This run uses the IHP SG13G2 PDK with a modified .lib file. The gates' delay, capacitance and power values were changed, so the results differ from those of the original IHP SG13G2. The other PDK files (.lef, .gds, wire RC) are unchanged.

**config.mk**
```make
export PLATFORM = ihp-sg13g2
export DESIGN_NAME = crossbar_mcast_rr_flat
export DESIGN_NICKNAME = d
export VERILOG_FILES = /design/src/rtl/crossbar_mcast_rr_if.sv /design/src/rtl/crossbar_mcast_rr.sv /design/src/flat_wrapper.sv
export SDC_FILE = /design/constraint.sdc
export NUM_CORES = 1
export LEC_CHECK = 0
export BUFFER_PORTS_ARGS = -buffer_cell sg13g2_buf_2
export CORE_MARGIN = 30
export CORE_UTILIZATION = 55
export CTS_CLUSTER_DIAMETER = 80
export CTS_CLUSTER_SIZE = 6
export DETAILED_ROUTE_END_ITERATION = 10
export GPL_TIMING_DRIVEN = 0
export LIB_FILES = /design/modified/sg13g2_stdcell_typ_1p20V_25C.lib
export PLACE_DENSITY = 0.76
export SKIP_LAST_GASP = 1
export SLEW_MARGIN = 20
export SYNTH_ARGS = -nofsm -noshare
export SYNTH_HDL_FRONTEND = slang
export SYNTH_SLANG_ARGS = --single-unit
```
**constraint.sdc**
```tcl
create_clock -name clk -period 3.2 [get_ports clk]
set_input_delay 0 -clock clk [delete_from_list [all_inputs] [get_ports clk]]
set_output_delay 0 -clock clk [all_outputs]
set_load 0.03 [all_outputs]
```
**src/rtl/crossbar_mcast_rr_if.sv**
```systemverilog
// Handshake bundle for the multicast crossbar: source side (valid/data/dest/ready_o)
// and sink side (valid_o/data_o/ready_i), plus the source hold-stable protocol check.
interface crossbar_mcast_rr_if #(
  parameter int PORTS = 4,
  parameter int WIDTH = 8
) (
  input logic clk,
  input logic rst
);
  logic [PORTS-1:0]            valid_i;
  logic [PORTS-1:0][WIDTH-1:0] data_i;
  logic [PORTS-1:0][PORTS-1:0] dest;
  logic [PORTS-1:0]            ready_o;
  logic [PORTS-1:0]            valid_o;
  logic [PORTS-1:0][WIDTH-1:0] data_o;
  logic [PORTS-1:0]            ready_i;

  modport slave (
    input  valid_i, data_i, dest, ready_i,
    output ready_o, valid_o, data_o
  );

  modport master (
    output valid_i, data_i, dest, ready_i,
    input  ready_o, valid_o, data_o
  );

  // A pending word may be withdrawn, but never altered, until it is retired
  for (genvar gi = 0; gi < PORTS; gi++) begin : g_hold_chk
    a_word_stable: assert property (@(posedge clk) disable iff (rst)
      (valid_i[gi] && !ready_o[gi]) |=>
        (!valid_i[gi] || ($stable(data_i[gi]) && $stable(dest[gi]))));
  end
endinterface

```
**src/rtl/crossbar_mcast_rr.sv**
```systemverilog
// Registered multicast crossbar: per-output round-robin arbitration, a word is
// retired only once every destination in its mask has taken it.
module crossbar_mcast_rr #(
  parameter int PORTS = 4,
  parameter int WIDTH = 8
) (
  input  logic               clk,
  input  logic               rst,
  crossbar_mcast_rr_if.slave io_xbar
);
  localparam int PW = (PORTS > 1) ? $clog2(PORTS) : 1;

  logic [PORTS-1:0]            r_valid_o;
  logic [PORTS-1:0][WIDTH-1:0] r_data_o;
  logic [PORTS-1:0][PORTS-1:0] r_served;
  logic [PORTS-1:0][PW-1:0]    r_rr_ptr;

  logic [PORTS-1:0][PORTS-1:0] w_req;        // [input][output]
  logic [PORTS-1:0]            w_load_ok;
  logic [PORTS-1:0][PORTS-1:0] w_grant;      // [output][input]
  logic [PORTS-1:0][PORTS-1:0] w_grant_mask; // [input][output]
  logic [PORTS-1:0]            w_grant_any;
  logic [PORTS-1:0][PW-1:0]    w_grant_idx;
  logic [PORTS-1:0][PW-1:0]    w_ptr_nxt;
  logic [PORTS-1:0]            w_done;

  function automatic int wrap_idx(input logic [PW-1:0] ptr, input int k);
    return (int'(ptr) + k) % PORTS;
  endfunction

  // Outstanding requests exclude destinations already served for this word
  always_comb begin
    w_req     = '0;
    w_load_ok = ~r_valid_o | io_xbar.ready_i;
    for (int i = 0; i < PORTS; i++) begin
      w_req[i] = {PORTS{io_xbar.valid_i[i]}} & io_xbar.dest[i] & ~r_served[i];
    end
  end

  // Round-robin search per output, starting at its pointer and wrapping
  always_comb begin
    w_grant     = '0;
    w_grant_any = '0;
    w_grant_idx = '0;
    w_ptr_nxt   = r_rr_ptr;
    for (int j = 0; j < PORTS; j++) begin
      for (int k = 0; k < PORTS; k++) begin
        if (!w_grant_any[j] && w_load_ok[j] && w_req[wrap_idx(r_rr_ptr[j], k)][j]) begin
          w_grant[j][wrap_idx(r_rr_ptr[j], k)] = 1'b1;
          w_grant_any[j]                       = 1'b1;
          w_grant_idx[j]                       = PW'(wrap_idx(r_rr_ptr[j], k));
          w_ptr_nxt[j]                         = PW'(wrap_idx(r_rr_ptr[j], k + 1));
        end else begin
          w_grant_any[j] = w_grant_any[j];
        end
      end
    end
  end

  // Retire when served plus this cycle's grants cover the whole mask
  always_comb begin
    w_grant_mask = '0;
    w_done       = '0;
    for (int i = 0; i < PORTS; i++) begin
      for (int j = 0; j < PORTS; j++) begin
        w_grant_mask[i][j] = w_grant[j][i];
      end
    end
    for (int i = 0; i < PORTS; i++) begin
      w_done[i] = io_xbar.valid_i[i] &
                  (((r_served[i] | w_grant_mask[i]) & io_xbar.dest[i]) == io_xbar.dest[i]);
    end
  end

  assign io_xbar.ready_o = rst ? {PORTS{1'b0}} : w_done;
  assign io_xbar.valid_o = r_valid_o;
  assign io_xbar.data_o  = r_data_o;

  // Output slots, served masks and arbitration pointers
  always_ff @(posedge clk) begin
    if (rst) begin
      r_valid_o <= '0;
      r_data_o  <= '0;
      r_served  <= '0;
      r_rr_ptr  <= '0;
    end else begin
      for (int j = 0; j < PORTS; j++) begin
        if (w_grant_any[j]) begin
          r_data_o[j]  <= io_xbar.data_i[w_grant_idx[j]];
          r_valid_o[j] <= 1'b1;
          r_rr_ptr[j]  <= w_ptr_nxt[j];
        end else if (io_xbar.ready_i[j]) begin
          r_valid_o[j] <= 1'b0;
        end
      end
      for (int i = 0; i < PORTS; i++) begin
        if (w_done[i]) begin
          r_served[i] <= '0;
        end else begin
          r_served[i] <= r_served[i] | w_grant_mask[i];
        end
      end
    end
  end
endmodule

```
**src/flat_wrapper.sv**
```systemverilog
// flat-port wrapper written by rule: the top's interface ports become plain ports
module crossbar_mcast_rr_flat 
#(
  parameter int PORTS = 4,
  parameter int WIDTH = 8
)
  (clk, rst, io_xbar_valid_i, io_xbar_data_i, io_xbar_dest, io_xbar_ready_i, io_xbar_ready_o, io_xbar_valid_o, io_xbar_data_o);
  crossbar_mcast_rr_if #(.PORTS(PORTS), .WIDTH(WIDTH)) io_xbar_i (.clk(clk), .rst(rst));
  input  logic clk;
  input  logic rst;
  input wire logic [$bits(io_xbar_i.valid_i)-1:0] io_xbar_valid_i;
  input wire logic [$bits(io_xbar_i.data_i)-1:0] io_xbar_data_i;
  input wire logic [$bits(io_xbar_i.dest)-1:0] io_xbar_dest;
  input wire logic [$bits(io_xbar_i.ready_i)-1:0] io_xbar_ready_i;
  output wire logic [$bits(io_xbar_i.ready_o)-1:0] io_xbar_ready_o;
  output wire logic [$bits(io_xbar_i.valid_o)-1:0] io_xbar_valid_o;
  output wire logic [$bits(io_xbar_i.data_o)-1:0] io_xbar_data_o;
  assign io_xbar_i.valid_i = io_xbar_valid_i;
  assign io_xbar_i.data_i = io_xbar_data_i;
  assign io_xbar_i.dest = io_xbar_dest;
  assign io_xbar_i.ready_i = io_xbar_ready_i;
  assign io_xbar_ready_o = io_xbar_i.ready_o;
  assign io_xbar_valid_o = io_xbar_i.valid_o;
  assign io_xbar_data_o = io_xbar_i.data_o;
  crossbar_mcast_rr #(.PORTS(PORTS), .WIDTH(WIDTH)) u_core (.clk(clk), .rst(rst), .io_xbar(io_xbar_i));
endmodule
```
**ihp-sg13g2_excerpts/config.mk**
```make
# From ihp-sg13g2/config.mk (excerpt)
# A value set with ?= is a default, which the design's own settings replace.
export DONT_USE_CELLS += \
sg13g2_lgcp_1 \
sg13g2_sighold \
sg13g2_slgcp_1 \
sg13g2_dfrbp_2
export CORE_MARGIN ?= 17.5
export PLACE_DENSITY ?= 0.65
export MIN_ROUTING_LAYER    ?= Metal2
export MAX_ROUTING_LAYER    ?= Metal5
```
**ihp-sg13g2_excerpts/tech.lef**
```lef
# From ihp-sg13g2/lef/sg13g2_tech.lef (excerpt)
LAYER Metal2
  TYPE ROUTING ;
  DIRECTION VERTICAL ;
  PITCH 0.48 ;
  WIDTH 0.20 ;
END Metal2
LAYER Metal3
  TYPE ROUTING ;
  DIRECTION HORIZONTAL ;
  PITCH 0.42 ;
  WIDTH 0.20 ;
END Metal3
LAYER Metal4
  TYPE ROUTING ;
  DIRECTION VERTICAL ;
  PITCH 0.48 ;
  WIDTH 0.20 ;
END Metal4
LAYER Metal5
  TYPE ROUTING ;
  DIRECTION HORIZONTAL ;
  PITCH 0.42 ;
  WIDTH 0.20 ;
END Metal5
# From ihp-sg13g2/lef/sg13g2_stdcell.lef (excerpt)
SITE CoreSite
  CLASS CORE ;
  SIZE 0.48 BY 3.78 ;
END CoreSite
```
**ihp-sg13g2_excerpts/setRC.tcl**
```tcl
# From ihp-sg13g2/setRC.tcl (excerpt)
# Resistance in kohm and capacitance in pF, per um of wire. Final timing uses extracted values instead.
set_layer_rc -layer Metal2 -resistance 2.53519E-03 -capacitance 1.69121E-04
set_layer_rc -layer Metal3 -resistance 1.54329E-03 -capacitance 1.82832E-04
set_layer_rc -layer Metal4 -resistance 6.31424E-04 -capacitance 1.66454E-04
set_layer_rc -layer Metal5 -resistance 6.84051E-04 -capacitance 8.57431E-05
set_wire_rc -signal -resistance 2.07259E-03 -capacitance 1.73072E-04
set_wire_rc -clock -resistance 2.48603E-03 -capacitance 1.44812E-04
```
**ihp-sg13g2_excerpts/modified/cells.lib**
```liberty
/* modified .lib: these are not the original PDK's values */
/* Excerpt of the modified library that the flow read. It holds, for a selection of cell families,
   the type with the most instances after synthesis of run 1. It also covers part of the worst setup
   path after synthesis of run 1. Delay tables are given for some arcs of that path, cut to the rows
   and columns near its slews and loads. Of an arc's conditions, only those that set its delay on
   the path are kept. The other tables are samples, cut to their first index points. Other cells,
   attributes and tables are omitted. */
/* /design/modified/sg13g2_stdcell_typ_1p20V_25C.lib (modified) */
library (sg13g2_stdcell_typ_1p20V_25C) {
  delay_model : table_lookup;
  capacitive_load_unit (1,pf);
  leakage_power_unit : "1pW";
  time_unit : "1ns";
  voltage_unit : "1V";
  nom_voltage : 1.2;
  power_lut_template (POWER_7x7ds1) {
    variable_1 : input_transition_time;
    variable_2 : total_output_net_capacitance;
  }
  lu_table_template (TIMING_DELAY_7x7ds1) {
    variable_1 : input_net_transition;
    variable_2 : total_output_net_capacitance;
  }
  power_lut_template (passive_POWER_7x1ds1) {
    variable_1 : input_transition_time;
  }
  cell (sg13g2_a21oi_1) {
    area : 9.072;
    cell_leakage_power : 98.4502;
    pin (Y) {
      direction : "output";
      function : "!((A1*A2)+B1)";
    }
    pin (A1) {
      direction : "input";
      capacitance : 0.00406879;
    }
    pin (A2) {
      direction : "input";
      capacitance : 0.00411681;
    }
    pin (B1) {
      direction : "input";
      capacitance : 0.00388569;
    }
  }
  cell (sg13g2_a221oi_1) {
    area : 14.5152;
    pin (Y) {
      direction : "output";
      function : "!((A1*A2)+(B1*B2)+C1)";
      timing () {
        related_pin : "A2";
        timing_sense : negative_unate;
        timing_type : combinational;
        when : "(A1 * B1 * !B2 * !C1)";
        cell_rise (TIMING_DELAY_7x7ds1) {
          index_1 ("0.0966, 0.174");
          index_2 ("0.001, 0.0234");
          values ( \
            "0.184621, 0.433756", \
            "0.210118, 0.462795" \
          );
        }
      }
    }
    pin (A1) {
      direction : "input";
      capacitance : 0.00400484;
    }
    pin (A2) {
      direction : "input";
      capacitance : 0.00405333;
    }
    pin (B1) {
      direction : "input";
      capacitance : 0.00394812;
    }
    pin (B2) {
      direction : "input";
      capacitance : 0.0040778;
    }
    pin (C1) {
      direction : "input";
      capacitance : 0.00385547;
    }
  }
  cell (sg13g2_and2_1) {
    area : 9.072;
    cell_leakage_power : 105.96;
    pin (X) {
      direction : "output";
      function : "(A*B)";
      timing () {
        related_pin : "B";
        timing_sense : positive_unate;
        timing_type : combinational;
        cell_rise (TIMING_DELAY_7x7ds1) {
          index_1 ("0.0186, 0.0966");
          index_2 ("0.001, 0.0234, 0.039");
          values ( \
            "0.119052, 0.234708, 0.307939", \
            "0.170994, 0.287976, 0.361301" \
          );
        }
      }
    }
    pin (A) {
      direction : "input";
      capacitance : 0.00249171;
    }
    pin (B) {
      direction : "input";
      capacitance : 0.0024854;
    }
  }
  cell (sg13g2_buf_1) {
    area : 7.2576;
    cell_leakage_power : 72.8092;
    pin (X) {
      direction : "output";
      function : "A";
    }
    pin (A) {
      direction : "input";
      capacitance : 0.00248973;
    }
  }
  cell (sg13g2_buf_4) {
    area : 14.5152;
    pin (X) {
      direction : "output";
      function : "A";
      timing () {
        related_pin : "A";
        timing_sense : positive_unate;
        timing_type : combinational;
        cell_rise (TIMING_DELAY_7x7ds1) {
          index_1 ("0.0186, 0.0966");
          index_2 ("0.001, 0.0936");
          values ( \
            "0.126136, 0.26072", \
            "0.20036, 0.33705" \
          );
        }
      }
    }
    pin (A) {
      direction : "input";
      capacitance : 0.00407237;
    }
  }
  cell (sg13g2_dfrbpq_1) {
    area : 48.9888;
    cell_leakage_power : 536.042;
    pin (Q) {
      direction : "output";
      function : "IQ";
      timing () {
        related_pin : "CLK";
        timing_sense : non_unate;
        timing_type : rising_edge;
        cell_fall (TIMING_DELAY_7x7ds1) {
          index_1 ("0.0186, 0.0966, 0.174");
          index_2 ("0.0234, 0.039, 0.0648");
          values ( \
            "0.246759, 0.287603, 0.355014", \
            "0.291287, 0.332292, 0.399667", \
            "0.321086, 0.362046, 0.429401" \
          );
        }
      }
    }
    pin (CLK) {
      direction : "input";
      capacitance : 0.00293586;
      internal_power () {
        rise_power (passive_POWER_7x1ds1) {
          index_1 ("0.0186, 0.0966");
          values ( \
            "0.0194424, 0.0187625" \
          );
        }
      }
    }
    pin (D) {
      direction : "input";
      capacitance : 0.0015048;
    }
    pin (RESET_B) {
      direction : "input";
      capacitance : 0.00539186;
    }
    ff (IQ,IQN) {
      clear : "RESET_B'";
      clocked_on : "CLK";
      next_state : "D";
    }
  }
  cell (sg13g2_inv_1) {
    area : 5.4432;
    cell_leakage_power : 47.2524;
    pin (Y) {
      direction : "output";
      function : "!(A)";
      timing () {
        related_pin : "A";
        timing_sense : negative_unate;
        timing_type : combinational;
        cell_rise (TIMING_DELAY_7x7ds1) {
          index_1 ("0.0186, 0.0966, 0.174");
          index_2 ("0.001, 0.0234, 0.039");
          values ( \
            "0.0333148, 0.137533, 0.207582", \
            "0.0645301, 0.206354, 0.279194", \
            "0.0801241, 0.260869, 0.342204" \
          );
        }
      }
    }
    pin (A) {
      direction : "input";
      capacitance : 0.00301082;
    }
  }
  cell (sg13g2_mux2_1) {
    area : 18.144;
    cell_leakage_power : 182.291;
    pin (X) {
      direction : "output";
      function : "(!S*A0)+(S*A1)";
      timing () {
        related_pin : "A0";
        timing_sense : positive_unate;
        timing_type : combinational;
        cell_rise (TIMING_DELAY_7x7ds1) {
          index_1 ("0.0186, 0.0966, 0.174");
          index_2 ("0.001, 0.0234, 0.039");
          values ( \
            "0.118199, 0.223855, 0.290267", \
            "0.171331, 0.277485, 0.344041", \
            "0.207488, 0.314977, 0.381748" \
          );
        }
      }
    }
    pin (A0) {
      direction : "input";
      capacitance : 0.00308641;
    }
    pin (A1) {
      direction : "input";
      capacitance : 0.00320192;
    }
    pin (S) {
      direction : "input";
      capacitance : 0.00560584;
    }
  }
  cell (sg13g2_nand2_1) {
    area : 7.2576;
    cell_leakage_power : 52.8096;
    pin (Y) {
      direction : "output";
      function : "!(A*B)";
      internal_power () {
        related_pin : "B";
        rise_power (POWER_7x7ds1) {
          index_1 ("0.0186, 0.0966");
          index_2 ("0.001, 0.0234");
          values ( \
            "0.00291559, 0.00313611", \
            "0.00268757, 0.00293264" \
          );
        }
      }
    }
    pin (A) {
      direction : "input";
      capacitance : 0.00369399;
    }
    pin (B) {
      direction : "input";
      capacitance : 0.00381199;
    }
  }
  cell (sg13g2_nand2b_1) {
    area : 9.072;
    pin (Y) {
      direction : "output";
      function : "!(!A_N*B)";
      timing () {
        related_pin : "B";
        timing_sense : negative_unate;
        timing_type : combinational;
        cell_rise (TIMING_DELAY_7x7ds1) {
          index_1 ("0.0966, 0.174");
          index_2 ("0.001, 0.0234, 0.039");
          values ( \
            "0.0753684, 0.192712, 0.256797", \
            "0.0952894, 0.24261, 0.313845" \
          );
        }
      }
    }
    pin (A_N) {
      direction : "input";
      capacitance : 0.00286999;
    }
    pin (B) {
      direction : "input";
      capacitance : 0.00387247;
    }
  }
  cell (sg13g2_nor2_1) {
    area : 7.2576;
    cell_leakage_power : 47.2664;
    pin (Y) {
      direction : "output";
      function : "!(A+B)";
      timing () {
        related_pin : "A";
        timing_sense : negative_unate;
        timing_type : combinational;
        cell_rise (TIMING_DELAY_7x7ds1) {
          index_1 ("0.0186, 0.0966, 0.174");
          index_2 ("0.001, 0.0234, 0.039");
          values ( \
            "0.0570491, 0.235167, 0.357267", \
            "0.0892304, 0.277494, 0.400005", \
            "0.106716, 0.314427, 0.438499" \
          );
        }
      }
    }
    pin (A) {
      direction : "input";
      capacitance : 0.00343597;
    }
    pin (B) {
      direction : "input";
      capacitance : 0.00329854;
    }
  }
  cell (sg13g2_o21ai_1) {
    area : 9.072;
    cell_leakage_power : 103.845;
    pin (Y) {
      direction : "output";
      function : "!((A1+A2)*B1)";
      timing () {
        related_pin : "A2";
        timing_sense : negative_unate;
        timing_type : combinational;
        cell_rise (TIMING_DELAY_7x7ds1) {
          index_1 ("0.0966, 0.174");
          index_2 ("0.001, 0.0234");
          values ( \
            "0.168763, 0.483825", \
            "0.208401, 0.550646" \
          );
        }
      }
      internal_power () {
        related_pin : "B1";
        rise_power (POWER_7x7ds1) {
          index_1 ("0.0186, 0.0966");
          index_2 ("0.001, 0.0234");
          values ( \
            "0.00208863, 0.002722", \
            "0.00189948, 0.00243091" \
          );
        }
      }
    }
    pin (A1) {
      direction : "input";
      capacitance : 0.00354013;
    }
    pin (A2) {
      direction : "input";
      capacitance : 0.00350763;
    }
    pin (B1) {
      direction : "input";
      capacitance : 0.00337011;
    }
  }
  cell (sg13g2_or2_1) {
    area : 9.072;
    cell_leakage_power : 83.8734;
    pin (X) {
      direction : "output";
      function : "(A+B)";
      timing () {
        related_pin : "A";
        timing_sense : positive_unate;
        timing_type : combinational;
        cell_rise (TIMING_DELAY_7x7ds1) {
          index_1 ("0.0186, 0.0966");
          index_2 ("0.001, 0.0234, 0.039");
          values ( \
            "0.0670764, 0.145586, 0.197271", \
            "0.111301, 0.190433, 0.242182" \
          );
        }
      }
    }
    pin (A) {
      direction : "input";
      capacitance : 0.00274031;
    }
    pin (B) {
      direction : "input";
      capacitance : 0.0025498;
    }
  }
  cell (sg13g2_tiehi) {
    area : 7.2576;
    cell_leakage_power : 48.1949;
    pin (L_HI) {
      direction : "output";
      function : "1";
    }
  }
  cell (sg13g2_xnor2_1) {
    area : 14.5152;
    cell_leakage_power : 153.866;
    pin (Y) {
      direction : "output";
      function : "!(A^B)";
      timing () {
        related_pin : "A";
        timing_sense : non_unate;
        timing_type : combinational;
        cell_rise (TIMING_DELAY_7x7ds1) {
          index_1 ("0.0186, 0.0966");
          index_2 ("0.001, 0.0234");
          values ( \
            "0.0587478, 0.201328", \
            "0.0884928, 0.23607" \
          );
        }
      }
    }
    pin (A) {
      direction : "input";
      capacitance : 0.00730833;
    }
    pin (B) {
      direction : "input";
      capacitance : 0.0066148;
    }
  }
}
```
Results with the modified .lib:
-- Word-level counts from Yosys, hierarchy flattened
Index checks and enable logic that the tools add are counted.
- register bits after elaboration: 60
- logic and storage cells: 363
- $add $sub $neg: 16
- magnitude comparators: 36
- eq/ne operators: 4
- muxes and demuxes: 157
- bitwise logic cells: 50
- reductions and logical operators: 84
- operators by type and width (operator ; count):
    4-bit binary-select mux with 2-bit select ; 16
    4-bit 2-to-1 mux ; 24
    2-bit 2-to-1 mux ; 39
    4-bit bitwise OR ; 17
    8-bit binary-select mux with 2-bit select ; 4
    4-bit bitwise AND ; 12
    3-bit by 4-bit < comparator with 1-bit output (second input constant) ; 12
    1-bit 2-to-1 mux ; 47
    1-bit logical AND ; 44
    3-bit by 1-bit greater-or-equal comparator with 1-bit output (second input constant) ; 12
    1-bit demux with 2-bit select ; 16
    8-bit 2-to-1 mux ; 4
    2-bit OR reduction ; 16
    2-bit by 3-bit < comparator with 1-bit output (second input constant) ; 8
    3-bit 2-to-1 mux ; 7
    4-bit NOT ; 5
    2-bit by 1-bit adder with 2-bit output (second input constant) ; 8
    2-bit adder (second input constant) ; 8
    4-bit equality test ; 4
    4-bit nonzero test ; 4
    1-bit bitwise AND (first input constant) ; 12
    1-bit zero test ; 12
    2-bit by 1-bit greater-or-equal comparator with 1-bit output (second input constant) ; 4
    2-bit AND reduction ; 4
    2 further kinds ; 8

-- Logic depth before layout (Yosys ltp)
Gate-level depths: netlist of run 1.
- word-level depth: 23
- mapped depth: 13
- depth with buffers taken out: 8

-- Least setup slack after synthesis of run 1
Ideal clock, no wire load.
- kind: reg-to-reg
- from: register u_core.r_valid_o[3] (netlist: u_core.io_xbar.valid_o[3])
- to: register u_core.r_data_o, in the netlist u_core.io_xbar.data_o[29]
- setup time: 0.165 ns
- arrival time: 2.674 ns
- data required time: 3.035 ns
- path slack: 0.360 ns
- stages on the path, launching flop included: 13
- clock period less this slack: 2.840 ns
- path through: dfrbpq_1 nand2b_1 buf_8 and2_1 buf_2 o21ai_1 a221oi_1 a21o_1 buf_4 buf_4 a21oi_1 o21ai_1 nand3_1
- longest elaborated chain between the ends: 18
- elaborated cells on any way between the ends: 22
- classes of those cells: mux (10); bitwise (2); reduce/logical (10)
- RTL lines (what ; line ; source):
    from (decl) ; crossbar_mcast_rr.sv:13 ; logic [PORTS-1:0] r_valid_o;
    from (signal assigned) ; crossbar_mcast_rr.sv:82 ; r_valid_o <= '0;
    from (signal, indexed assignment) ; crossbar_mcast_rr.sv:90 ; r_valid_o[j] <= 1'b1;
    from (signal, indexed assignment) ; crossbar_mcast_rr.sv:93 ; r_valid_o[j] <= 1'b0;
    4-bit NOT (*) ; crossbar_mcast_rr.sv:34 ; w_load_ok = ~r_valid_o | io_xbar.ready_i;
    4-bit bitwise OR (*) ; crossbar_mcast_rr.sv:34 ;
    1-bit logical AND ; crossbar_mcast_rr.sv:48 ; if (!w_grant_any[j] && w_load_ok[j] && w_req[wrap_idx(r_rr_ptr[j], k)][j]) begin
    1-bit 2-to-1 mux ; crossbar_mcast_rr.sv:48 ;
    1-bit zero test ; crossbar_mcast_rr.sv:48 ;
    1-bit logical AND (2 in series) ; crossbar_mcast_rr.sv:48 ;
    1-bit 2-to-1 mux ; crossbar_mcast_rr.sv:48 ;
    1-bit zero test ; crossbar_mcast_rr.sv:48 ;
    1-bit logical AND (2 in series) ; crossbar_mcast_rr.sv:48 ;
    1-bit 2-to-1 mux ; crossbar_mcast_rr.sv:48 ;
    1-bit zero test ; crossbar_mcast_rr.sv:48 ;
    1-bit logical AND (2 in series) ; crossbar_mcast_rr.sv:48 ;
    2-bit 2-to-1 mux ; crossbar_mcast_rr.sv:48 ;
    8-bit binary-select mux with 2-bit select ; crossbar_mcast_rr.sv:89 ; r_data_o[j] <= io_xbar.data_i[w_grant_idx[j]];
    8-bit 2-to-1 mux (implied by the code) ; crossbar_mcast_rr.sv:89 ;
    to (signal, indexed assignment) ; crossbar_mcast_rr.sv:89 ;
    to (decl) ; crossbar_mcast_rr.sv:14 ; logic [PORTS-1:0][WIDTH-1:0] r_data_o;
Every way passes the cells marked *; elsewhere a longest branch is shown, timed or not. The select of a mux whose other input is x is not followed.
A chain may end at the register's enable or synchronous reset.

-- Final worst setup path of run 1
- from: register u_core.r_rr_ptr[4] (netlist bit)
- to: output port io_xbar_ready_o[1]
- longest elaborated chain between the ends: 21
- elaborated cells on any way between the ends: 65
- classes of those cells: add/sub (3); order compare (8); eq/ne (1); mux (27); bitwise (9); reduce/logical (17)
- RTL lines (what ; line ; source):
    from (decl) ; crossbar_mcast_rr.sv:16 ; logic [PORTS-1:0][PW-1:0] r_rr_ptr;
    from (signal, indexed assignment) ; crossbar_mcast_rr.sv:91 ; r_rr_ptr[j] <= w_ptr_nxt[j];
    parallel branches: the longest is 15 deep, another holds 3-bit by 4-bit < comparator with 1-bit output ; -- ;
    4-bit 2-to-1 mux (*) ; crossbar_mcast_rr.sv:48 ;
    4-bit bitwise OR (*) ; crossbar_mcast_rr.sv:71 ; (((r_served[i] | w_grant_mask[i]) & io_xbar.dest[i]) == io_xbar.dest[i]);
    4-bit bitwise AND (*) ; crossbar_mcast_rr.sv:71 ;
    4-bit equality test (*) ; crossbar_mcast_rr.sv:71 ;
    1-bit bitwise AND (*) ; crossbar_mcast_rr.sv:70 ; w_done[i] = io_xbar.valid_i[i] &
    4-bit 2-to-1 mux (*) ; crossbar_mcast_rr.sv:75 ; assign io_xbar.ready_o = rst ? {PORTS{1'b0}} : w_done;
    to (decl) ; flat_wrapper.sv:15 ; output wire logic [$bits(io_xbar_i.ready_o)-1:0] io_xbar_ready_o;
Mark *: on every way between the ends. The select of a mux whose other input is x is not followed.

-- Cells and area after synthesis of run 1, for the excerpt's cell types
- cells by type (cell type ; count ; total area (µm²)):
    o21ai_1 ; 115 ; 1043.3
    nand2_1 ; 99 ; 718.5
    nor2_1 ; 97 ; 704.0
    dfrbpq_1 ; 60 ; 2939.3
    a21oi_1 ; 60 ; 544.3
    inv_1 ; 49 ; 266.7
    buf_1 ; 48 ; 348.4
    a221oi_1 ; 44 ; 638.7
    mux2_1 ; 33 ; 598.8
    or2_1 ; 20 ; 181.4
    nand2b_1 ; 19 ; 172.4
    and2_1 ; 18 ; 163.3
    buf_4 ; 13 ; 188.7
    xnor2_1 ; 4 ; 58.1
    tiehi ; 1 ; 7.3
    other types (20) ; 316 ; 3489.3
    total ; 996 ; 12062.3

-- Worst setup path after synthesis of run 1, arc by arc
Ideal clock, no wire load.
- kind: reg-to-reg
- clock arrival at the launching flip-flop: 0.0000 ns
- arc by arc (cell type ; timing arc ; edges ; input transition (ns) ; fanout ; load (pF) ; arc delay (ns)):
    dfrbpq_1 ; CLK -> Q ; rise -> fall ; 0.0000 ; 3 ; 0.0362 ; 0.2698
    nand2b_1 ; B -> Y ; fall -> rise ; 0.1379 ; 1 ; 0.0096 ; 0.1371
    buf_8 ; A -> X ; rise -> rise ; 0.1071 ; 8 ; 0.0284 ; 0.1922
    and2_1 ; B -> X ; rise -> rise ; 0.0562 ; 1 ; 0.0029 ; 0.1541
    buf_2 ; A -> X ; rise -> rise ; 0.0475 ; 4 ; 0.0142 ; 0.1606
    o21ai_1 ; B1 -> Y ; rise -> fall ; 0.0741 ; 3 ; 0.0106 ; 0.1760
    a221oi_1 ; A2 -> Y ; fall -> rise ; 0.1610 ; 3 ; 0.0205 ; 0.4254
    a21o_1 ; A2 -> X ; rise -> rise ; 0.3998 ; 1 ; 0.0042 ; 0.2501
    buf_4 ; A -> X ; rise -> rise ; 0.0506 ; 7 ; 0.0293 ; 0.1980
    buf_4 ; A -> X ; rise -> rise ; 0.0838 ; 10 ; 0.0401 ; 0.2457
    a21oi_1 ; A2 -> Y ; rise -> fall ; 0.1034 ; 1 ; 0.0033 ; 0.1053
    o21ai_1 ; A2 -> Y ; fall -> rise ; 0.1079 ; 1 ; 0.0040 ; 0.2171
    nand3_1 ; B -> Y ; rise -> fall ; 0.1695 ; 1 ; 0.0015 ; 0.1426
- arrival time: 2.6741 ns
- data required time: 3.0345 ns
- path slack: 0.3604 ns

Results with the modified .lib:
==> reports/metrics.yaml, run 1 <==
setup_viol: 17
start_util_pct: 55.4
holdCritPathClass: "input pin to register"
crit_path_max_fanout: 8
ios: 98
drive_above_1_share_pct: 20.0
holdWs_ns: 0.0579
area_growth_pct: 36.8
drt-initial-drc-count: 1074
crit_type: "register to primary output"
drt-wirelength-per-cell_um: 29.0
yosysUniqueCellTypes: 35
finalNonFillerCells: 1332
hold_path_end: "u_core.r_rr_ptr[1]"
htreeDepth: 4
p_total_uw: 8500
grt_pass1_vias: 8579
dr.pass1.iters: 5
drc: 0
ys_seq_area_share_pct: 24.4
period_minus_slack_ns: 3.53
ir_drop_v: 0.0156
avgSynthCellArea_um2: 12.1
worstPathRequired_ns: 3.20
dieArea_um2: 43300
clk_pin_slew_ns: 0.06
place_inst: 1210
setup_slack_ns: -0.332
numPortBuffers: 93
grt_overflow: 0
tap_cells: 0
nets: 1388
grt-busiest-layer: "Metal2"
placed_cell_area_um2: 13800
metal2_usage_pct: 27.8
final_area_um2: 16500
die_w_um: 208
synth-seq-cells: 60
worstHoldStart: "io_xbar_valid_i[1]"
gp_congestion: 0.525
detail-route-antenna-nets: 0
slew_viol_final: 0
powerDensity_nw_per_um2: 515
die_y_um: 208
viasPerCell: 6.80
max_freq_mhz: 283
fp-row-count: 39
cts_root_buf: "buf_8"
min_delay_path_depth: 5
antenna_cells: 0
rsz0062_at_grt: "yes"
hpwlAfterDp_um: 28400
cts_buffers: 17
grt_max_degree: 17
p_leak_uw: 0.363
status: "complete, but fails checks"
use_metal4_pct: 1.01
r2r-start: "u_core.r_served[14]"
vias: 9064
antenna_found_initial: 0
fin_crit_sh_pct: 110
reg2regPathDepth: 14
hold_viol: 0
worst_pin_slew_ns: 0.599
cts.sink_count: 60
cts_buffer_depth: 2
r2r_slack_ns: -0.23
drt_wl_total_um: 38600
cts_tree: "done"
worstPathArrival_ns: 3.53
cp-start-kind: "register"
drv_fanout: 1
clk_latency_ns: 0.61
syn_area_um2: 12100
max_slew_margin_pct: 76.1
violations: "max-fanout violations, negative setup slack"
setup_tns_ns: -2.32
cap_violations: 0
syn_inst: 996
end_kind: "primary output"
ys_warn_count: 1
r2r-end: "u_core.io_xbar.data_o[17]"
track_usage_pct: 11.5
metal3_usage_pct: 18.3
grt_pass1_wl_um: 57000
fin_skew_ns: 0.00912
core_um2: 21800
-- sequential cells by signal, indices dropped and copies added, names as in the netlist --
signal / count
u_core.r_served: 16
u_core.r_rr_ptr: 8
u_core.io_xbar.data_o: 32
u_core.io_xbar.valid_o: 4
-- what timing repair did --
action,4_1_cts,5_1_grt
endpoints found under the hold margin,25,0
setup endpoints to repair,48,51
pin swaps,38,54
setup buffers,68,37
gates resized for setup,117,67
hold buffers,32,0
-- cells by family (layout without fill, tap and decap cells) --
kind of cell,Yosys count,in the layout,share of synthesized area (%)
other,1,60,0.0602
xor gates and xnor gates,4,4,0.481
DFF,60,60,24.4
and+or+nand+nor,462,462,34.1
muxes,38,38,6.54
buffers and inverters,153,430,10.4
AOI/OAI and AO/OA,278,278,24.0
-- worst max-delay path: stages (launching register included) --
cell      delay, ns
dfrbpq_1       0.23
buf_2          0.19
buf_8          0.21
nor2b_2        0.22
a22oi_1        0.22
buf_1          0.19
and3_2         0.22
o21ai_1        0.25
a221oi_1       0.16
nand3b_1       0.27
a221oi_1       0.27
and2_1         0.30
buf_8          0.20
-- synthesized netlist by cell type --
| library cell | number | area share (%) |
|---|---|---|
| and2_1 | 18 | 1.4 |
| a221oi_1 | 44 | 5.3 |
| nand2_2 | 1 | 0.090 |
| mux4_1 | 5 | 1.6 |
| or4_1 | 4 | 0.48 |
| nand3b_1 | 22 | 2.3 |
| nand2b_1 | 19 | 1.4 |
| xnor2_1 | 4 | 0.48 |
| nand4_1 | 34 | 3.1 |
| dfrbpq_1 | 60 | 24 |
| and4_1 | 2 | 0.24 |
| a22oi_1 | 43 | 3.9 |
| mux2_1 | 33 | 5.0 |
| buf_4 | 13 | 1.6 |
| a21oi_1 | 60 | 4.5 |
| buf_1 | 48 | 2.9 |
| or3_1 | 10 | 1.1 |
| nor3_1 | 53 | 4.0 |
| nand3_1 | 29 | 2.2 |
| or2_1 | 20 | 1.5 |
| a21o_1 | 14 | 1.5 |
| inv_1 | 49 | 2.2 |
| nand2_1 | 99 | 6.0 |
| and3_1 | 5 | 0.53 |
| tiehi | 1 | 0.060 |
| o21ai_1 | 115 | 8.6 |
| buf_2 | 33 | 2.5 |
| inv_2 | 5 | 0.30 |
| nor4_1 | 10 | 0.90 |
| buf_8 | 5 | 0.98 |
| nor2_1 | 97 | 5.8 |
| nor2_2 | 3 | 0.27 |
| a21oi_2 | 2 | 0.24 |
| nor3_2 | 3 | 0.41 |
| nor2b_1 | 33 | 2.5 |
-- cell type report --
| cell class | count | area [um2] |
|---|---|---|
| inverters | 54 | 318 |
| multi-input cells | 782 | 7990 |
| plain buffers | 79 | 896 |
| fillers | 996 | 5290 |
| repair buffers | 276 | 3150 |
| clock buffers | 17 | 749 |
| tie cells | 60 | 435 |
| flip-flops and latches | 60 | 2950 |
| clock inverters | 4 | 21.8 |
-- power breakdown --
part           total (uW)  internal [uW]  switching, uW
Clock                1170            850            322
Sequential           2540           2430            111
Combinational        4780           2360           2420
Total                8500           5650           2850
-- placed cells by master (no fill, tap or decap), types with 10 or more instances in the layout --
master,instances
a221oi_1,44
nor2b_1,29
a22oi_1,43
nor3_1,50
nand3_1,29
nand4_1,34
nand2b_1,18
buf_16,21
nand3b_1,22
buf_4,18
buf_1,124
a21o_1,11
tiehi,60
buf_8,38
or3_1,10
nor2_1,92
a21oi_1,54
or2_1,20
inv_1,51
dlygate4sd3_1,32
nand2_1,96
o21ai_1,115
mux2_1,33
dfrbpq_1,56
buf_2,139
and2_1,18
-- per-layer routing --
layer   share of wire, %  vias to the layer above  wire, um
Metal1                 -                     4219         -
Metal2                45                     4110     17500
Metal3                44                      714     16900
Metal4                11                       21      4060
Metal5              0.40                        -       156
-- per-stage QoR --
| step | worst slack, ns | utilization [%] |
|---|---|---|
| after floorplan | 0.360 | - |
| after global routing | -0.525 | 75.7 |
| after detailed placement | -0.895 | 63.3 |
| after global placement | -0.214 | 61.2 |
| after CTS | -0.215 | 73.6 |
| final | -0.332 | 75.7 |
-- how the worst max path moves through the flow --
stage          cells past startpoint                      start                        end
2_1_floorplan                     12  u_core.io_xbar.valid_o[3]  u_core.io_xbar.data_o[29]
5_1_grt                           13         u_core.r_served[0]         io_xbar_ready_o[1]
4_1_cts                           12        u_core.r_served[14]         io_xbar_ready_o[3]
3_5_place_dp                      14         u_core.r_rr_ptr[3]  u_core.io_xbar.data_o[15]
6_report                          12         u_core.r_rr_ptr[4]         io_xbar_ready_o[1]
3_3_place_gp                      10         u_core.r_served[1]   u_core.io_xbar.data_o[8]
Note: power is estimated with default switching activity, not from simulation.
==> run 2: changes to the inputs <==
--- a/config.mk
+++ b/config.mk
@@ -5,15 +5,16 @@
 export SDC_FILE = /design/constraint.sdc
 export NUM_CORES = 1
 export LEC_CHECK = 0
+export ABC_CLOCK_PERIOD_IN_PS = 3200
 export BUFFER_PORTS_ARGS = -buffer_cell sg13g2_buf_2
 export CORE_MARGIN = 30
-export CORE_UTILIZATION = 55
+export CORE_UTILIZATION = 61
 export CTS_CLUSTER_DIAMETER = 80
 export CTS_CLUSTER_SIZE = 6
 export DETAILED_ROUTE_END_ITERATION = 10
 export GPL_TIMING_DRIVEN = 0
 export LIB_FILES = /design/modified/sg13g2_stdcell_typ_1p20V_25C.lib
-export PLACE_DENSITY = 0.76
+export PLACE_DENSITY = 0.83
 export SKIP_LAST_GASP = 1
 export SLEW_MARGIN = 20
 export SYNTH_ARGS = -nofsm -noshare
==> constraint.sdc (replaced) <==
create_clock -name clk -period 3.2 [get_ports clk]
set_input_delay 0.64 -clock clk [delete_from_list [all_inputs] [get_ports clk]]
set_output_delay 0.64 -clock clk [all_outputs]
set_load 0.03 [all_outputs]
Results with the modified .lib:
==> run 2 against run 1 <==
Net effect:
- the flow still finishes with violations (max-fanout violations, negative setup slack)
- fmax is 18% lower
- hold slack gained 0.34 ns
- register-to-register slack got worse by 0.31 ns
- combinational power shrank 0.8%
- global-route usage rose by 1.4 points
- highest routed layer unchanged
==> reports/metrics.yaml, run 2 (synthesis gave the netlist of run 1 again) <==
status: "complete, but fails checks"
violations: "max-fanout violations, negative setup slack"
numPortBuffers: 93
cp-start-kind: "register"
grt_overflow: 0
end_kind: "primary output"
crit_buf_inv: 5
drt-wirelength-per-cell_um: 30.7
detail-route-antenna-nets: 0
dr.pass1.iters: 5
r2r-start: "u_core.r_served[14]"
viasPerCell: 7.14
p_leak_uw: 0.279
die_w_um: 201
vias: 9362
pre_cts_ws_ns: -1.57
antenna_found_initial: 0
clk_latency_ns: 0.61
max_freq_mhz: 233
cts_root_buf: "buf_8"
critPathSlowestCell: "and2_2"
track_usage_pct: 12.9
r2r-end: "u_core.io_xbar.data_o[17]"
crit_start: "u_core.r_served[14]"
holdCritPathClass: "register to register"
crit_path_max_fanout: 2
r2r_slack_ns: -0.54
fp-row-count: 37
gp_congestion: 0.535
cts_buffer_depth: 2
drt_wl_total_um: 40300
hold_path_end: "u_core.io_xbar.data_o[23]"
nets: 1368
drive_above_1_share_pct: 21.9
largest_reg_flops: 32
area_growth_pct: 33.7
core_um2: 19600
max_slew_margin_pct: 74.7
slew_viol_final: 0
max_stage_delay_ns: 0.33
grt_pass1_wl_um: 59000
p_total_uw: 8500
worstPathArrival_ns: 3.65
crit_type: "register to primary output"
cp_top_family: "simple AND/OR/NAND/NOR gates"
dieArea_um2: 40300
hpwlAfterDp_um: 28200
rsz0062_at_grt: "yes"
setup_viol: 26
fin_crit_sh_pct: 134
die_y_um: 201
drc: 0
drt-initial-drc-count: 1142
cts_buffers: 17
grt_max_degree: 17
htreeDepth: 4
path_cells: "nand3b_1 -> buf_2 -> buf_8 -> a22oi_1 -> nand3_1 -> buf_2 -> buf_1 -> o21ai_1 -> a221oi_1 -> nand3b_1 -> a221oi_1 -> and2_2 -> buf_8"
final_area_um2: 16100
layout_common_cells: "146 x buf_2, 125 x buf_1, 115 x o21ai_1"
period_minus_slack_ns: 4.29
drv_fanout: 1
ios: 98
reg2regPathDepth: 17
antenna_cells: 0
final_common_cell: "buf_2"
cap_violations: 0
grt_pass1_vias: 8522
powerDensity_nw_per_um2: 527
placed_cell_area_um2: 13800
min_delay_path_depth: 2
start_util_pct: 61.5
clk_pin_slew_ns: 0.06
worstHoldStart: "u_core.io_xbar.data_o[23]"
fin_skew_ns: 0.0165
worstPathRequired_ns: 2.56
setup_slack_ns: -1.09
cts.sink_count: 60
worst_pin_slew_ns: 0.634
cts_tree: "done"
tap_cells: 0
ir_drop_v: 0.00537
hold_viol: 0
-- run 2: layer usage --
layer	track usage [%]	routed length, um	vias to the layer above
Metal5	0.0352	249	-
Metal4	1.15	5250	43
Metal3	19.8	17200	933
Metal2	32.0	17600	4197
Metal1	-	-	4189
-- run 2: worst reg2reg max path, stage delays in order (launching register included) --
cell and delay, ns:
dfrbpq_2 0.24, nand3b_1 0.22, buf_2 0.26, buf_8 0.17, a22oi_1 0.17, nand3_1 0.23, buf_1 0.19, buf_2 0.17
a21o_1 0.20, buf_2 0.18, buf_1 0.14, nand3b_1 0.27, buf_8 0.28, buf_16 0.16, buf_16 0.16, mux2_1 0.21
a22oi_1 0.21, nand2_1 0.15
-- run 2: final cells by class --
class                           instances  area [um2]
Tie cell                               60         435
Buffer                                 79         862
Clock buffer                           17         749
Clock inverter                          4        21.8
Sequential cell                        60        2950
Timing Repair Buffer                  256        2790
Multi-Input combinational cell        782        8010
Fill cell                             755        3470
Inverter                               54         318
-- run 2: report_power, final --
part / switching [uW] / internal (uW)
sequential: 128 / 2440
clock: 344 / 851
combinational: 2440 / 2300
total: 2910 / 5590
-- run 2: how the worst max path moves through the flow --
stage,depth (start not counted),slack [ns],to
2_1_floorplan,10,-0.54,io_xbar_ready_o[3]
3_3_place_gp,11,-1.26,io_xbar_ready_o[3]
3_5_place_dp,12,-1.57,io_xbar_ready_o[1]
4_1_cts,12,-0.89,io_xbar_ready_o[1]
5_1_grt,13,-1.35,io_xbar_ready_o[1]
6_report,13,-1.09,io_xbar_ready_o[1]
-- run 2: per-stage QoR --
| step | cells | TNS (ns) | hold WS [ns] | util, % |
|---|---|---|---|---|
| 2_1_floorplan | 1055 | -1.20 | 0.374 | - |
| 4_1_cts | 1310 | -12.69 | 0.397 | 80.7 |
| 3_3_place_gp | 1148 | -22.27 | 0.360 | 68.2 |
| 3_5_place_dp | 1210 | -47.42 | 0.367 | 70.4 |
| 6_report | 1312 | -8.85 | 0.395 | 82.3 |
| 5_1_grt | 1312 | -15.20 | 0.428 | 82.3 |
-- run 2: repair_timing --
action	CTS	global route
setup endpoints to repair	46	55
gates resized for setup	126	70
hold buffers	0	0
setup buffers	109	43
pin swaps	50	51
gates cloned	0	0
==> run 3: changes to the inputs <==
--- a/config.mk
+++ b/config.mk
@@ -7,6 +7,7 @@
 export LEC_CHECK = 0
 export ABC_CLOCK_PERIOD_IN_PS = 3200
 export BUFFER_PORTS_ARGS = -buffer_cell sg13g2_buf_2
+export CAP_MARGIN = 20
 export CORE_MARGIN = 30
 export CORE_UTILIZATION = 61
 export CTS_CLUSTER_DIAMETER = 80
@@ -20,3 +21,4 @@
 export SYNTH_ARGS = -nofsm -noshare
 export SYNTH_HDL_FRONTEND = slang
 export SYNTH_SLANG_ARGS = --single-unit
+export TNS_END_PERCENT = 30
Results with the modified .lib:
==> run 3 against run 2 <==
Net effect:
- register-to-register slack got worse by 0.40 ns
- fmax about the same
- setup slack better by 0.0020 ns
- count of clock-buffer cells in the layout stayed put
- global-route usage fell by 0.44 points
- sequential cell count did not move
- largest cell class unchanged
- the flow still finishes with violations (max-fanout violations, negative setup slack)
- sequential share of layout area grew 0.35 points
- design area shrank 1.9%
- die area is the same
- critical path depth did not move
==> reports/metrics.yaml, run 3 (synthesis gave the netlist of run 1 again) <==
status: "complete, but fails checks"
violations: "max-fanout violations, negative setup slack"
max_freq_mhz: 233
clk_pin_slew_ns: 0.06
area_growth_pct: 31.2
holdCritPathClass: "register to register"
worst_pin_slew_ns: 0.639
cts_buffer_depth: 2
start_util_pct: 61.5
r2r-start: "u_core.r_rr_ptr[0]"
p_leak_uw: 0.276
seqPwrFrac_pct: 31.0
grt_max_degree: 17
end_kind: "primary output"
crit_type: "register to primary output"
tap_cells: 0
p_sw_share_pct: 34.5
layout_common_cells: "158 x buf_1, 134 x buf_2, 115 x o21ai_1"
cts_buffers: 17
cts_tree: "done"
antenna_cells: 0
crit_path_max_fanout: 6
powerDensity_nw_per_um2: 519
numPortBuffers: 93
cp-start-kind: "register"
cap_violations: 0
drt_wl_total_um: 38900
vias: 9316
dr.pass1.iters: 5
viasPerCell: 7.07
ir_drop_v: 0.0101
die_y_um: 201
rsz0062_at_grt: "yes"
hold_buffers: 0
crit_start: "u_core.r_served[14]"
max_slew_margin_pct: 74.5
setup_slack_ns: -1.09
cts.sink_count: 60
holdWs_ns: 0.390
fin_skew_ns: 0.0192
hpwlAfterDp_um: 28200
track_usage_pct: 12.4
drv_fanout: 1
fp-row-count: 37
hold_viol: 0
wl_metal3_um: 16500
use_metal4_pct: 0.890
wl_metal4_um: 4900
metal3_usage_pct: 19.1
pre_cts_ws_ns: -1.49
p_switching_uw: 2830
setup_viol: 39
largest_reg_flops: 32
clk_latency_ns: 0.62
worstHoldStart: "u_core.io_xbar.data_o[20]"
p_int_uw: 5380
pwr-share-comb_pct: 54.6
htreeDepth: 4
fin_crit_sh_pct: 134
period_minus_slack_ns: 4.29
drc: 0
antenna_found_initial: 0
ios: 98
grt-busiest-layer: "Metal2"
worstPathArrival_ns: 3.65
cts_root_buf: "buf_8"
core_um2: 19600
slew_viol_final: 0
die_w_um: 201
worstPathRequired_ns: 2.56
wl_metal2_um: 17200
metal2_usage_pct: 31.1
detail-route-antenna-nets: 0
gp_congestion: 0.541
final_common_cell: "buf_1"
drive_above_1_share_pct: 18.4
drt-wirelength-per-cell_um: 29.6
grt_pass1_wl_um: 57500
drt-initial-drc-count: 993
grt_pass1_vias: 8374
grt_overflow: 0
clkPwrFrac_pct: 14.4
dieArea_um2: 40300
nets: 1373
==> run 3: changes by cell type in the layout (fill, tap and decap cells not counted), moves of 3 or more <==
cell,previous run,this run
and2_2,3,0
nor2_2,13,8
nor2_1,87,92
nor2b_1,28,31
buf_8,41,25
and2_1,15,18
buf_2,146,134
nor2b_2,5,2
buf_1,125,158
==> run 3: per-stage QoR <==
stage | utilization, % | TNS [ns] | instances | total power [uW] | instance area, um2
2_1_floorplan | - | -1.47 | 1055 | 5490 | 12500
3_3_place_gp | 68.0 | -22.38 | 1148 | 6220 | 13300
3_5_place_dp | 70.3 | -46.32 | 1210 | 6430 | 13800
4_1_cts | 79.0 | -18.43 | 1295 | 7910 | 15500
5_1_grt | 80.8 | -26.37 | 1317 | 8530 | 15800
6_report | 80.8 | -17.44 | 1317 | 8210 | 15800
==> run 3: power by group through the flow <==
stage	clock network [uW]	registers, uW	logic (uW)
3_5_place_dp	0	2560	3870
2_1_floorplan	0	2670	2820
3_3_place_gp	0	2550	3670
4_1_cts	1190	2550	4180
6_report	1180	2550	4490
5_1_grt	1220	2570	4740
==> run 3: timing repair <==
| item | 4_1_cts | 5_1_grt |
|---|---|---|
| setup buffers | 73 | 37 |
| gates resized for setup | 94 | 31 |
| pin swaps | 34 | 19 |
| endpoints found under the setup margin | 49 | 48 |
==> run 3: final cells by class <==
type | count | area, um2
multi-input cells | 782 | 7960
fillers | 843 | 3770
flip-flops and latches | 60 | 2950
repair buffers | 252 | 2460
plain buffers | 88 | 940
clock buffers | 17 | 749
tie cells | 60 | 435
inverters | 54 | 312
clock inverters | 4 | 21.8
==> run 3: path summary, 6_finish.rpt <==
path | end | cells after the start | slack, ns
max | io_xbar_ready_o[1] | 13 | -1.09
min | u_core.io_xbar.data_o[20] | 2 | 0.39
max reg2reg | u_core.r_served[10] | 18 | -0.94
min reg2reg | u_core.io_xbar.data_o[20] | 2 | 0.39
==> run 3: critical path, stage by stage, from the launching register on <==
cell      delay, ns
dfrbpq_2       0.24
nand3b_1       0.25
buf_2          0.27
buf_8          0.17
a22oi_1        0.17
nand3_1        0.25
buf_8          0.25
o21ai_1        0.21
a221oi_1       0.10
nand3b_1       0.30
a221oi_1       0.23
buf_1          0.22
and2_1         0.20
buf_8          0.20
==> run 3: layer usage <==
layer   share of wire, %  vias to the layer above
Metal1                 -                     4184
Metal3                42                      920
Metal4                13                       29
Metal2                44                     4183
Metal5              0.73                        -
